--- config.mk ---
export PLATFORM = ihp-sg13g2
export DESIGN_NAME = seg_serial_ctrl
export DESIGN_NICKNAME = d
export VERILOG_FILES = /design/src/rtl/seg_serial_ctrl.sv
export SDC_FILE = /design/constraint.sdc
export NUM_CORES = 1
export LEC_CHECK = 0
export CORE_MARGIN = 17
export CORE_UTILIZATION = 62
export CTS_BUF_LIST = sg13g2_buf_4 sg13g2_buf_8 sg13g2_buf_16
export DETAILED_ROUTE_END_ITERATION = 8
export DONT_BUFFER_PORTS = 1
export PLACE_DENSITY = 0.93
export SLEW_MARGIN = 20
export SYNTH_ARGS = -nofsm -noshare
export SYNTH_HDL_FRONTEND = slang
export SYNTH_SLANG_ARGS = --single-unit
--- constraint.sdc ---
create_clock -name clk -period 1.4 [get_ports clk]
set_clock_uncertainty 0.1 [all_clocks]
set_input_delay 0 -clock clk [delete_from_list [all_inputs] [get_ports clk]]
set_output_delay 0 -clock clk [all_outputs]
set_load 0.1 [all_outputs]
--- src/rtl/seg_serial_ctrl.sv ---
// Serial transfer sequencer for the 8-digit seven-segment shift-register chain.
// Shifts a captured 64-bit image MSB first, strobes the latch, and generates the blink wave.
module seg_serial_ctrl #(
   parameter int CLK_DIV    = 2,
   parameter int FLASH_BITS = 24
) (
   input  logic        clk,
   input  logic        rst_n,
   input  logic        start,
   input  logic [63:0] seg_txt,
   output logic        busy,
   output logic        done,
   output logic        flash,
   output logic        seg_clk,
   output logic        seg_dout,
   output logic        seg_load,
   output logic        seg_clrn
);

   localparam int DW = (CLK_DIV > 1) ? $clog2(CLK_DIV) : 1;
   localparam logic [DW-1:0] DIV_LAST = DW'(CLK_DIV - 1);

   typedef enum logic [1:0] {IDLE, SHIFT, LATCH, DONE} state_t;

   state_t          state, state_next;
   logic [63:0]     sreg, sreg_next;
   logic [5:0]      bit_cnt, bit_cnt_next;
   logic [DW-1:0]   div_cnt, div_cnt_next;
   logic            half, half_next;
   logic            pending, pending_next;
   logic [FLASH_BITS-1:0] flash_cnt;

   always_comb begin
      state_next   = state;
      sreg_next    = sreg;
      bit_cnt_next = bit_cnt;
      div_cnt_next = div_cnt;
      half_next    = half;
      pending_next = pending;
      case (state)
         IDLE: begin
            if (start) begin
               state_next   = SHIFT;
               sreg_next    = seg_txt;
               bit_cnt_next = 6'd63;
               div_cnt_next = '0;
               half_next    = 1'b0;
            end
         end
         SHIFT: begin
            pending_next = pending | start;
            if (div_cnt == DIV_LAST) begin
               div_cnt_next = '0;
               if (half) begin
                  // end of the high phase: advance to the next bit
                  half_next    = 1'b0;
                  sreg_next    = {sreg[62:0], 1'b0};
                  bit_cnt_next = bit_cnt - 6'd1;
                  if (bit_cnt == 6'd0)
                     state_next = LATCH;
               end else begin
                  half_next = 1'b1;
               end
            end else begin
               div_cnt_next = div_cnt + 1'b1;
            end
         end
         LATCH: begin
            pending_next = pending | start;
            if (div_cnt == DIV_LAST) begin
               div_cnt_next = '0;
               state_next   = DONE;
            end else begin
               div_cnt_next = div_cnt + 1'b1;
            end
         end
         DONE: begin
            // a request arriving in this very cycle relaunches just like a queued one
            if (pending || start) begin
               pending_next = 1'b0;
               state_next   = SHIFT;
               sreg_next    = seg_txt;
               bit_cnt_next = 6'd63;
               div_cnt_next = '0;
               half_next    = 1'b0;
            end else begin
               state_next = IDLE;
            end
         end
         default: state_next = IDLE;
      endcase
   end

   // outputs are registered from the next-state values so they line up with the state
   always_ff @(posedge clk or negedge rst_n) begin
      if (!rst_n) begin
         state     <= IDLE;
         sreg      <= '0;
         bit_cnt   <= '0;
         div_cnt   <= '0;
         half      <= 1'b0;
         pending   <= 1'b0;
         busy      <= 1'b0;
         done      <= 1'b0;
         seg_clk   <= 1'b0;
         seg_dout  <= 1'b0;
         seg_load  <= 1'b0;
         seg_clrn  <= 1'b0;
         flash_cnt <= '0;
      end else begin
         state     <= state_next;
         sreg      <= sreg_next;
         bit_cnt   <= bit_cnt_next;
         div_cnt   <= div_cnt_next;
         half      <= half_next;
         pending   <= pending_next;
         busy      <= (state_next != IDLE);
         done      <= (state_next == DONE);
         seg_clk   <= (state_next == SHIFT) && half_next;
         seg_dout  <= sreg_next[63];
         seg_load  <= (state_next == LATCH);
         seg_clrn  <= 1'b1;
         flash_cnt <= flash_cnt + 1'b1;
      end
   end

   assign flash = flash_cnt[FLASH_BITS-1];

endmodule

# Yosys cells after proc, flatten, opt, wreduce, memory -nomap -nowiden
# Index checks and enable logic that the tools add are counted.
# totals
regBits	104
inputBits	67
# classes
addsub	3
n_eq_ne	10
n_mux	27
n_bitwise	1
n_reduce_logical	11
# ops
cell	n
$mux 64	4
$pmux 64 s3	1
$add 24x1->24 const B	1
$mux 6	4
$pmux 6 s3	1
$mux 2	5
$eq 2x2->1 const B	4
$mux 1	8
$ne 2x2->1 const B	4
$pmux 2 s4	1
$logic_not 6->1	1
$pmux 1 s3	2
$sub 6x1->6 const B	1
$reduce_and 5->1	1
$eq 2x1->1 const B	2
$reduce_and 2->1	2
$reduce_bool 2->1	2
$reduce_bool 3->1	1
$logic_not 2->1	1
$pmux 1 s2	1
$reduce_or 2->1	1
$add 1x1->1 const B	1
$logic_and 1x1->1	1
$logic_or 1x1->1	1
$or 1x1->1	1

# Depth between registers and ports, before layout
# Gate-level depths: netlist of the first run.
# depth
ltp_word	7
mapped_depth	9
depth_no_buf	4

# Worst setup path after synthesis of the first run
# Ideal clock, no wire load.
# synth_path
path_type	reg-to-reg
from	register state[1]
to	register sreg[63]
setup_time_ps	126
arrival_time_ps	977
path_slack_ps	197
stages_incl_launch_ff	10
n_path_buf	5
synth_period_minus_slack_ps	1203
cell_sequence	dfrbpq_1 buf_8 nand2b_2 buf_8 or2_1 buf_4 nand2_2 buf_16 buf_16 mux2_1
# synth_between
elab_chain_cells	3
# synth_rtl
item	line	rtl
from (decl)	25	state_t state, state_next;
from (signal assigned)	111	state <= state_next;
$eq 2x2->1 (tied with other cells)	40	case (state)
$ne 2x2->1 (no line) or $reduce_bool 3->1 (tied branches)	n/a	
$reduce_and 5->1 (no line)	n/a	
to (signal assigned)	112	sreg <= sreg_next;
to (decl)	26	logic [63:0] sreg, sreg_next;
# Several ways; a longest one is shown, not always the timed one.
# A chain may end at the register's enable or synchronous reset.

# Worst setup path in the final report of the first run
# layout_path
from	register state[1]
to	register sreg[32]
# Same word-level chain as after synthesis.

==> results.ini, run 1 <==
[pwr]
p_int_mw = 5.83
switching_share_pct = 13.0
pwr-share-seq_pct = 59.2
power_frac_comb_pct = 1.8
power_density_mw_per_mm2 = 618
ir_drop_mv = 14.5
p_leak_nw = 314
power_switching_mw = 0.873
p_clk_share_pct = 38.9
p_total_mw = 6.70

[cts]
cts_hold_buf = 69
clk_pin_slew_worst_paths_ps = 40
root_buffer = buf_4
cts_buffers = 17
clk_latency_ps = 460
numClockSinks = 104
cts_tree = built
cts_buffer_depth = 2
htreeDepth = 4

[grt]
grtUsagemetal2_pct = 24.0
top_usage_layer = Metal2
grt_use_metal3_pct = 11.4
grt_pass1_vias = 3358
antenna_found_initial = 0
overflow = 0
grt_max_degree = 105
track_usage_pct = 8.48
gr-usage-metal4_pct = 0
grt_pass1_wl_um = 23200

[critical_path]
worstRegToRegCells = 5
start_kind = flip-flop
crit_top_cell = mux2_1
cp_slowest_cell = dlygate4sd3_1
critPathCaptureType = flip-flop
crit_cells = 5
crit_arrival_ps = 1590
cp_num_buf_inv = 2
critPathTopFamily = buffers and inverters
worstPathRequired_ps = 1640
criticalPathCategory = reg2reg
cp_slowest_stage_delay_ps = 400
worstPathMaxFanout = 8
path_cells = nand2b_2 -> buf_4 -> mux2_1 -> dlygate4sd3_1 -> mux2_1

[drt]
post-route-drc-count = 0
antenna_left = 0
post_drt_via_cell_ratio = 6.40
routed_wirelength_um = 14500
dr.pass1.iters = 4
drt-wirelength-per-cell_um = 30.5
drtIter0Drc = 218
vias = 3039

[logic_synthesis]
synth-seq-cells = 104
synth.top_cells.by_area = dfrbpq_1 56%, mux2_1 25%, buf_16 3.5%
ys_warn_count = 1
syn_inst = 370
syn_area_mm2 = 0.00917
synth_area_leader_cell = dfrbpq_1
syn_nets = 437
yosys.area.top_type_share_pct = 55.5
yosysMostFrequentCell = mux2_1
synth_cell_type_count = 36
syn_area_per_cell_um2 = 24.8
synthTopCellsByCount = 128 x mux2_1, 104 x dfrbpq_1, 18 x xnor2_1
synthFlopType = dfrbpq_1
yosysSeqAreaShare_pct = 55.5

[finish]
final_core_util_pct = 76.5
finish.net_count = 536
drive_gt1_share_pct = 7.16
fill_cells = 475
areaGrowthSynthToFinish_pct = 18.2
stdcell_area_mm2 = 0.0108
diodes = 0
final-instance-count-excl-fill = 475

[place]
dp_hpwl_um = 9260
place.gp.congestion = 0.529
placed_area_mm2 = 0.00890
portBuffers = 0
dp_slack_ps = -26.7
dp_cells = 378

[sta]
drv_fanout = 1
slew_headroom_pct = 83.1
whs_ps = -454
finalWorstSetupSlack_ps = 58.3
period_share_pct = 95.8
worst_pin_slew_ps = 425
setup_viol = 0
fmaxAchievable_mhz = 745
hold_violations = 104
grt_setup_unrepaired = false
fin_tns_setup_ps = 0
period_needed_ps = 1340
slew_viol_final = 0

[die]
die_w_um = 156
nWellTaps = 0
start_util_pct = 64.7
coreArea_mm2 = 0.0142
die_h_um = 156
rows = 31
dieArea_mm2 = 0.0242
io_pins = 74

[hold_path]
hold_path_class = in2async

[outcome]
status = complete, but fails checks
violations = hold timing, fanout limit

[flow_run]
maxCapViolations = 0

==> worst paths after layout <==
kind,startpoint,to,slack (ps)
worst max-delay path,state[1],sreg[32],60
worst min-delay path,rst_n,sreg[58],-450
worst max register to register,state[1],sreg[32],60
worst min register to register,flash_cnt[13],flash_cnt[13],180
max in group asynchronous,rst_n,seg_clk,1560
min in group clk,seg_txt[9],sreg[9],20
==> power groups by stage <==
stage               Combinational [mW]  Sequential, mW  Clock [mW]
floorplan                     0.000966            4.02           0
global placement               0.00103            4.01           0
detailed placement             0.00140            4.01           0
CTS                              0.121            3.97        2.64
global route                     0.131            3.96        2.75
finish                           0.124            3.97        2.61
==> routing by layer <==
metal   wire, um  up-vias
Metal1         -     1594
Metal4       330        0
Metal2      8740     1394
Metal3      5400       51
Metal5         0        -
==> area by class of cell <==
cell class / count / area, um2 / area share, %
sequential: 104 / 5090 / 47.0
multi-input combinational: 235 / 3490 / 32.2
timing repair buffer: 103 / 1430 / 13.2
clock buffer: 17 / 740 / 6.83
clock inverter: 8 / 43.5 / 0.402
inverter: 7 / 39.9 / 0.368
tie: 1 / 7.26 / 0.0669
==> cells in the final DEF, fill, tap and decap left out, types with 7 or more instances in the layout <==
cell type / netlist / layout
dfrbpq_1: 104 / 104
nand2_1: 11 / 11
mux2_1: 128 / 128
buf_16: 7 / 16
o21ai_1: 7 / 7
buf_1: 4 / 22
xnor2_1: 18 / 18
nor2_1: 8 / 8
buf_2: 3 / 9
dlygate4sd3_1: 0 / 69
nand3_1: 8 / 8
inv_1: 6 / 14
==> state kept, by name, indices dropped and copies added (netlist names), 2 cells and up <==
register and flops:
bit_cnt 6, flash_cnt 24, sreg 64, state 2
==> kinds of logic after synthesis <==
| kind of cell | share of synthesized area, % |
|---|---|
| multiplexers | 25.3 |
| buffers and inverters | 6.33 |
| XOR/XNOR | 3.80 |
| other | 0.0791 |
| AO/OA/AOI/OAI | 1.98 |
| AND/OR/NAND/NOR | 6.94 |
| flip-flops | 55.5 |
==> what timing repair did <==
item / CTS / global route
endpoints found under the setup margin: 8 / 56
cloned: 0 / 0
pin swaps: 0 / 1
gates resized for setup: 1 / 4
setup buffers: 0 / 3
hold endpoints to repair: 174 / 104
Power figures use the tool's default switching activity.
==> run 2: changes to the inputs <==
--- a/config.mk
+++ b/config.mk
@@ -6,11 +6,11 @@
 export NUM_CORES = 1
 export LEC_CHECK = 0
 export CORE_MARGIN = 17
-export CORE_UTILIZATION = 62
+export CORE_UTILIZATION = 56
 export CTS_BUF_LIST = sg13g2_buf_4 sg13g2_buf_8 sg13g2_buf_16
 export DETAILED_ROUTE_END_ITERATION = 8
 export DONT_BUFFER_PORTS = 1
-export PLACE_DENSITY = 0.93
+export PLACE_DENSITY = 0.89
 export SLEW_MARGIN = 20
 export SYNTH_ARGS = -nofsm -noshare
 export SYNTH_HDL_FRONTEND = slang
==> constraint.sdc (replaced) <==
create_clock -name clk -period 1.2 [get_ports clk]
set_clock_uncertainty 0.1 [all_clocks]
set_input_delay 0 -clock clk [delete_from_list [all_inputs] [get_ports clk]]
set_output_delay 0 -clock clk [all_outputs]
set_load 0.1 [all_outputs]
==> run 2 against run 1 <==
Clock power grew 17%. Combinational power is 24% higher. Clock-buffer cell count unchanged. Largest power group unchanged. The run still ends with hold timing, fanout limit unresolved. Final cell count up 6.3%. Largest cell class unchanged. Die area is 8.3% higher. Sequential power grew 17%. Wire length up 4.4%. Via count increased by 5.8%. Critical path type unchanged. Sequential share of layout area fell by 2.4 points. Non-clock buffer count is 30 higher. Global-route usage is 0.79 points lower. Critical path depth grew 1.
==> results.ini, run 2 (synthesized netlist as in run 1, its figures left out) <==
[die]
rows = 33  ; was 31
dieArea_mm2 = 0.0262  ; was 0.0242 mm2
nWellTaps = 0  ; unchanged
die_h_um = 162  ; was 156 um
start_util_pct = 57.6  ; was 64.7%
die_w_um = 162  ; was 156 um
coreArea_mm2 = 0.0159  ; was 0.0142 mm2
io_pins = 74  ; unchanged

[critical_path]
cp_slowest_cell = dfrbpq_2  ; was dlygate4sd3_1
worstPathMaxFanout = 8  ; unchanged
start_kind = flip-flop  ; unchanged
path_cells = nand2b_2 -> or2_1 -> nand2_2 -> buf_8 -> buf_8 -> mux2_1  ; was nand2b_2 -> buf_4 -> mux2_1 -> dlygate4sd3_1 -> mux2_1
crit_arrival_ps = 1430  ; was 1590 ps
cp_slowest_stage_delay_ps = 190  ; was 400 ps
worstPathRequired_ps = 1430  ; was 1640 ps
criticalPathCategory = reg2reg  ; unchanged
critPathCaptureType = flip-flop  ; unchanged
crit_top_cell = buf_8  ; was mux2_1
r2r_slack_ps = 3  ; was 60 ps

[drt]
post-route-drc-count = 0  ; unchanged
post_drt_via_cell_ratio = 6.37  ; was 6.40
routed_wirelength_um = 15100  ; was 14500 um
dr.pass1.iters = 4  ; unchanged
drt-wirelength-per-cell_um = 29.9  ; was 30.5 um
vias = 3216  ; was 3039
antenna_left = 0  ; unchanged
drtIter0Drc = 151  ; was 218

[sta]
fmaxAchievable_mhz = 836  ; was 745 MHz
hold_violations = 104  ; unchanged
period_share_pct = 99.7  ; was 95.8%
period_needed_ps = 1200  ; was 1340 ps
worst_pin_slew_ps = 435  ; was 425 ps
whs_ps = -449  ; was -454 ps
slew_headroom_pct = 82.6  ; was 83.1%
drv_fanout = 1  ; unchanged
setup_viol = 0  ; unchanged
grt_setup_unrepaired = true  ; was false
finalWorstSetupSlack_ps = 3.30  ; was 58.3 ps
slew_viol_final = 0  ; unchanged

[finish]
top_register = sreg  ; unchanged
diodes = 0  ; unchanged
final_cell_mix = 128 x mux2_1, 101 x dfrbpq_1, 72 x dlygate4sd3_1  ; was 128 x mux2_1, 104 x dfrbpq_1, 69 x dlygate4sd3_1
final_common_cell = mux2_1  ; unchanged
final_core_util_pct = 71.9  ; was 76.5%
largest_register_ffs = 64  ; unchanged
top_regs = sreg: 64 flops, flash_cnt: 24 flops, bit_cnt: 6 flops  ; unchanged
final-instance-count-excl-fill = 505  ; was 475
finish.net_count = 566  ; was 536
areaGrowthSynthToFinish_pct = 24.8  ; was 18.2%
drive_gt1_share_pct = 11.7  ; was 7.16%

[cts]
cts_tree = built  ; unchanged
numClockSinks = 104  ; unchanged
clk_latency_ps = 460  ; about the same
root_buffer = buf_4  ; unchanged
clk_pin_slew_worst_paths_ps = 40  ; about the same
htreeDepth = 4  ; unchanged
cts_buffer_depth = 2  ; unchanged
cts_buffers = 17  ; unchanged

[grt]
antenna_found_initial = 0  ; unchanged
grt_pass1_vias = 3418  ; was 3358
track_usage_pct = 7.69  ; was 8.48%
overflow = 0  ; unchanged
grt_pass1_wl_um = 23100  ; was 23200 um
grt_max_degree = 105  ; unchanged

[hold_path]
hold_path_class = in2async  ; unchanged

[place]
dp_slack_ps = -25.8  ; was -26.7 ps
dp_hpwl_um = 9410  ; was 9260 um
dp_cells = 388  ; was 378
portBuffers = 0  ; unchanged
place.gp.congestion = 0.503  ; was 0.529

[pwr]
power_density_mw_per_mm2 = 684  ; was 618 mW/mm2
p_leak_nw = 398  ; was 314 nW
ir_drop_mv = 11.2  ; was 14.5 mV

[outcome]
status = complete, but fails checks  ; unchanged
violations = hold timing, fanout limit  ; unchanged

[flow_run]
maxCapViolations = 0  ; unchanged

==> run 2: layout make-up <==
type	instances	area, um2
sequential	104	5100
fill	584	4480
multi-input combinational	235	3510
timing repair buffer	133	2010
clock buffer	17	740
clock inverter	8	43.5
inverter	7	39.9
tie	1	7.26
==> run 2: power breakdown <==
part | internal [mW] | switching (mW)
Clock | 2.05 | 0.995
Combinational | 0.126 | 0.0272
Sequential | 4.62 | 0.00613
Total | 6.81 | 1.03
==> run 2: timing repair <==
action	CTS	global route
hold buffers	66	6
resized for setup	3	21
setup endpoints to repair	3	66
pin swaps	2	11
setup buffers	0	20
endpoints found under the hold margin	178	111
==> run 2: worst paths after layout <==
path                                from             to  cells past startpoint
max in group asynchronous          rst_n       sreg[17]                      0
hold / removal                     rst_n  flash_cnt[23]                      0
setup reg to reg                state[1]       sreg[11]                      6
hold reg to reg            flash_cnt[17]  flash_cnt[17]                      1
setup / recovery                state[1]       sreg[11]                      6
min in group clk             seg_txt[22]       sreg[22]                      3
==> run 2: metrics by stage <==
stage	total power [mW]	TNS [ps]	instance area, um2
3_5_place_dp	4.68	-48.9	9170
5_1_grt	8.02	-2610	11500
2_1_floorplan	4.69	-2.60	9170
4_1_cts	7.86	0	11000
3_3_place_gp	4.68	0	9170
6_report	7.83	0	11500
==> run 2: layer usage <==
metal / vias up / routed length (um) / track usage (%) / share of wire, %
Metal1: 1660 / - / - / -
Metal4: 0 / 296 / 0 / 2.0
Metal2: 1505 / 9210 / 21.7 / 61
Metal5: - / 0 / 0 / 0
Metal3: 51 / 5600 / 10.4 / 37
==> run 2: critical path: cells and delay by family, from the launching register on <==
kind / cells / cell delay [ps]
buf+inv: 2 / 210
flops: 1 / 190
mux: 1 / 160
simple gates: 3 / 410
==> run 3: changes to the inputs <==
==> constraint.sdc (replaced) <==
create_clock -name clk -period 1.2 [get_ports clk]
set_clock_uncertainty 0.1 [all_clocks]
set_input_delay 0 -clock clk [delete_from_list [all_inputs] [get_ports clk]]
set_output_delay 0 -clock clk [all_outputs]
set_load 0.05 [all_outputs]
==> run 3 against run 2 <==
The flow still finishes with violations (hold timing, fanout limit). Combinational power fell by 8%. Design area fell by 3.4%. Sequential power barely moved. Maximum frequency rose by 2.3%. First-iteration DRC count fell by 17%. Final cell count fell by 4.0%. Critical path type unchanged.
==> results.ini, run 3 (synthesized netlist as in run 1, its figures left out) <==
[outcome]
status = complete, but fails checks  ; unchanged
violations = hold timing, fanout limit  ; unchanged

[grt]
antenna_found_initial = 0  ; unchanged
grt_max_degree = 105  ; unchanged
overflow = 0  ; unchanged
grt_pass1_wl_um = 23300  ; was 23100 um
track_usage_pct = 7.78  ; was 7.69%
grt_pass1_vias = 3360  ; was 3418

[pwr]
p_int_mw = 6.80  ; was 6.81 mW
power_frac_comb_pct = 1.8  ; was 2.0%
power_switching_mw = 1.01  ; was 1.03 mW
power_density_mw_per_mm2 = 706  ; was 684 mW/mm2
ir_drop_mv = 43.8  ; was 11.2 mV
pwr-share-seq_pct = 59.3  ; was 59.1%
p_leak_nw = 410  ; was 398 nW
p_clk_share_pct = 38.9  ; about the same
switching_share_pct = 13.0  ; was 13.1%

[drt]
routed_wirelength_um = 14400  ; was 15100 um
drtIter0Drc = 125  ; was 151
top_layer = Metal4  ; unchanged
vias = 3111  ; was 3216
dr.pass1.iters = 4  ; unchanged
post_drt_via_cell_ratio = 6.41  ; was 6.37
metal4WireLength_um = 302  ; was 296 um
drt-wirelength-per-cell_um = 29.7  ; was 29.9 um
post-route-drc-count = 0  ; unchanged
drt-metal2-wl_um = 8700  ; was 9210 um
antenna_left = 0  ; unchanged
wl_metal3_um = 5400  ; was 5600 um

[critical_path]
worstPathRequired_ps = 1440  ; was 1430 ps
worstPathMaxFanout = 6  ; was 8
criticalPathCategory = reg2reg  ; unchanged
critPathCaptureType = flip-flop  ; unchanged
crit_arrival_ps = 1400  ; was 1430 ps
start_kind = flip-flop  ; unchanged

[finish]
top_register = sreg  ; unchanged
final-instance-count-excl-fill = 485  ; was 505
seqCellArea_mm2 = 0.00510  ; unchanged
multiInputGateArea_mm2 = 0.00350  ; was 0.00351 mm2
areaGrowthSynthToFinish_pct = 20.6  ; was 24.8%
top_regs = sreg: 64 flops, flash_cnt: 24 flops, bit_cnt: 6 flops  ; unchanged
final_common_cell = mux2_1  ; unchanged
stdcell_area_mm2 = 0.0111  ; was 0.0115 mm2
diodes = 0  ; unchanged
final_cell_mix = 128 x mux2_1, 101 x dfrbpq_1, 67 x dlygate4sd3_1  ; was 128 x mux2_1, 101 x dfrbpq_1, 72 x dlygate4sd3_1
largest_register_ffs = 64  ; unchanged
finish.net_count = 546  ; was 566
fill_cells = 628  ; was 584
drive_gt1_share_pct = 9.90  ; was 11.7%

[sta]
slew_headroom_pct = 87.1  ; was 82.6%
grt_setup_unrepaired = true  ; unchanged
slew_viol_final = 0  ; unchanged
finalWorstSetupSlack_ps = 30.5  ; was 3.30 ps
whs_ps = -445  ; was -449 ps
period_needed_ps = 1170  ; was 1200 ps
fmaxAchievable_mhz = 855  ; was 836 MHz
hold_violations = 104  ; unchanged
period_share_pct = 97.5  ; was 99.7%
worst_pin_slew_ps = 324  ; was 435 ps
drv_fanout = 1  ; unchanged
setup_viol = 0  ; unchanged

[cts]
numClockSinks = 104  ; unchanged
root_buffer = buf_4  ; unchanged
clk_latency_ps = 450  ; was 460 ps
cts_buffers = 17  ; unchanged
cts_buffer_depth = 2  ; unchanged
cts_tree = built  ; unchanged
clk_pin_slew_worst_paths_ps = 40  ; about the same
htreeDepth = 4  ; unchanged

[place]
placed_area_mm2 = 0.00902  ; was 0.00917 mm2
place.gp.congestion = 0.504  ; was 0.503
portBuffers = 0  ; unchanged
dp_slack_ps = -21.9  ; was -25.8 ps
dp_cells = 387  ; was 388
dp_hpwl_um = 9070  ; was 9410 um

[die]
io_pins = 74  ; unchanged
die_w_um = 162  ; unchanged
dieArea_mm2 = 0.0262  ; unchanged
die_h_um = 162  ; unchanged
rows = 33  ; unchanged
coreArea_mm2 = 0.0159  ; unchanged
start_util_pct = 57.6  ; unchanged
nWellTaps = 0  ; unchanged

[flow_run]
maxCapViolations = 0  ; unchanged

[hold_path]
hold_path_class = in2async  ; unchanged

## run 3: through the flow
step / setup TNS (ps) / util, % / total power, mW
after floorplan: 0 / - / 4.68
after global placement: 0 / 56.6 / 4.68
after detailed placement: -21.9 / 56.6 / 4.68
after CTS: 0 / 68.3 / 7.85
after global routing: -237 / 69.5 / 7.99
final: 0 / 69.5 / 7.81
## run 3: timing repair
item | in CTS | in global routing
gates resized for setup | 1 | 21
hold buffers | 66 | 1
setup endpoints to repair | 1 | 72
hold endpoints to repair | 178 | 105
setup buffers | 0 | 6
pin swaps | 1 | 7
## run 3: per-layer routing
metal | global-route usage (%) | up-vias
Metal1 | - | 1624
Metal5 | 0 | -
Metal3 | 10.6 | 44
Metal2 | 21.9 | 1443
Metal4 | 0.0174 | 0
## run 3: critical path: stages (launching register included)
cell	delay [ps]
dfrbpq_1	190
nand4_1	170
nor4_2	180
buf_1	160
nand4_1	140
xnor2_1	120
## run 3: cell type report
type	count	area share (%)
inverters	7	0.361
clock inverters	8	0.394
repair buffers	113	14.7
multi-input cells	235	31.7
flip-flops and latches	104	46.1
tie cells	1	0.0656
clock buffers	17	6.69
## run 3: power by group through the flow
stage / sequential, mW / combinational [mW] / clock, mW
floorplan: 4.68 / 0.00112 / 0
global placement: 4.68 / 0.00122 / 0
detailed placement: 4.68 / 0.00145 / 0
CTS: 4.63 / 0.138 / 3.08
global route: 4.62 / 0.151 / 3.22
finish: 4.63 / 0.142 / 3.04
## run 3: final timing paths
path,from,endpoint,slack [ps],cells after the start
setup / recovery,flash_cnt[2],flash_cnt[22],30,5
hold / removal,rst_n,flash_cnt[22],-440,0
setup reg to reg,flash_cnt[2],flash_cnt[22],30,5
hold reg to reg,flash_cnt[13],flash_cnt[13],180,1
max in group asynchronous,rst_n,sreg[13],1370,0
min in group clk,start,pending,20,3
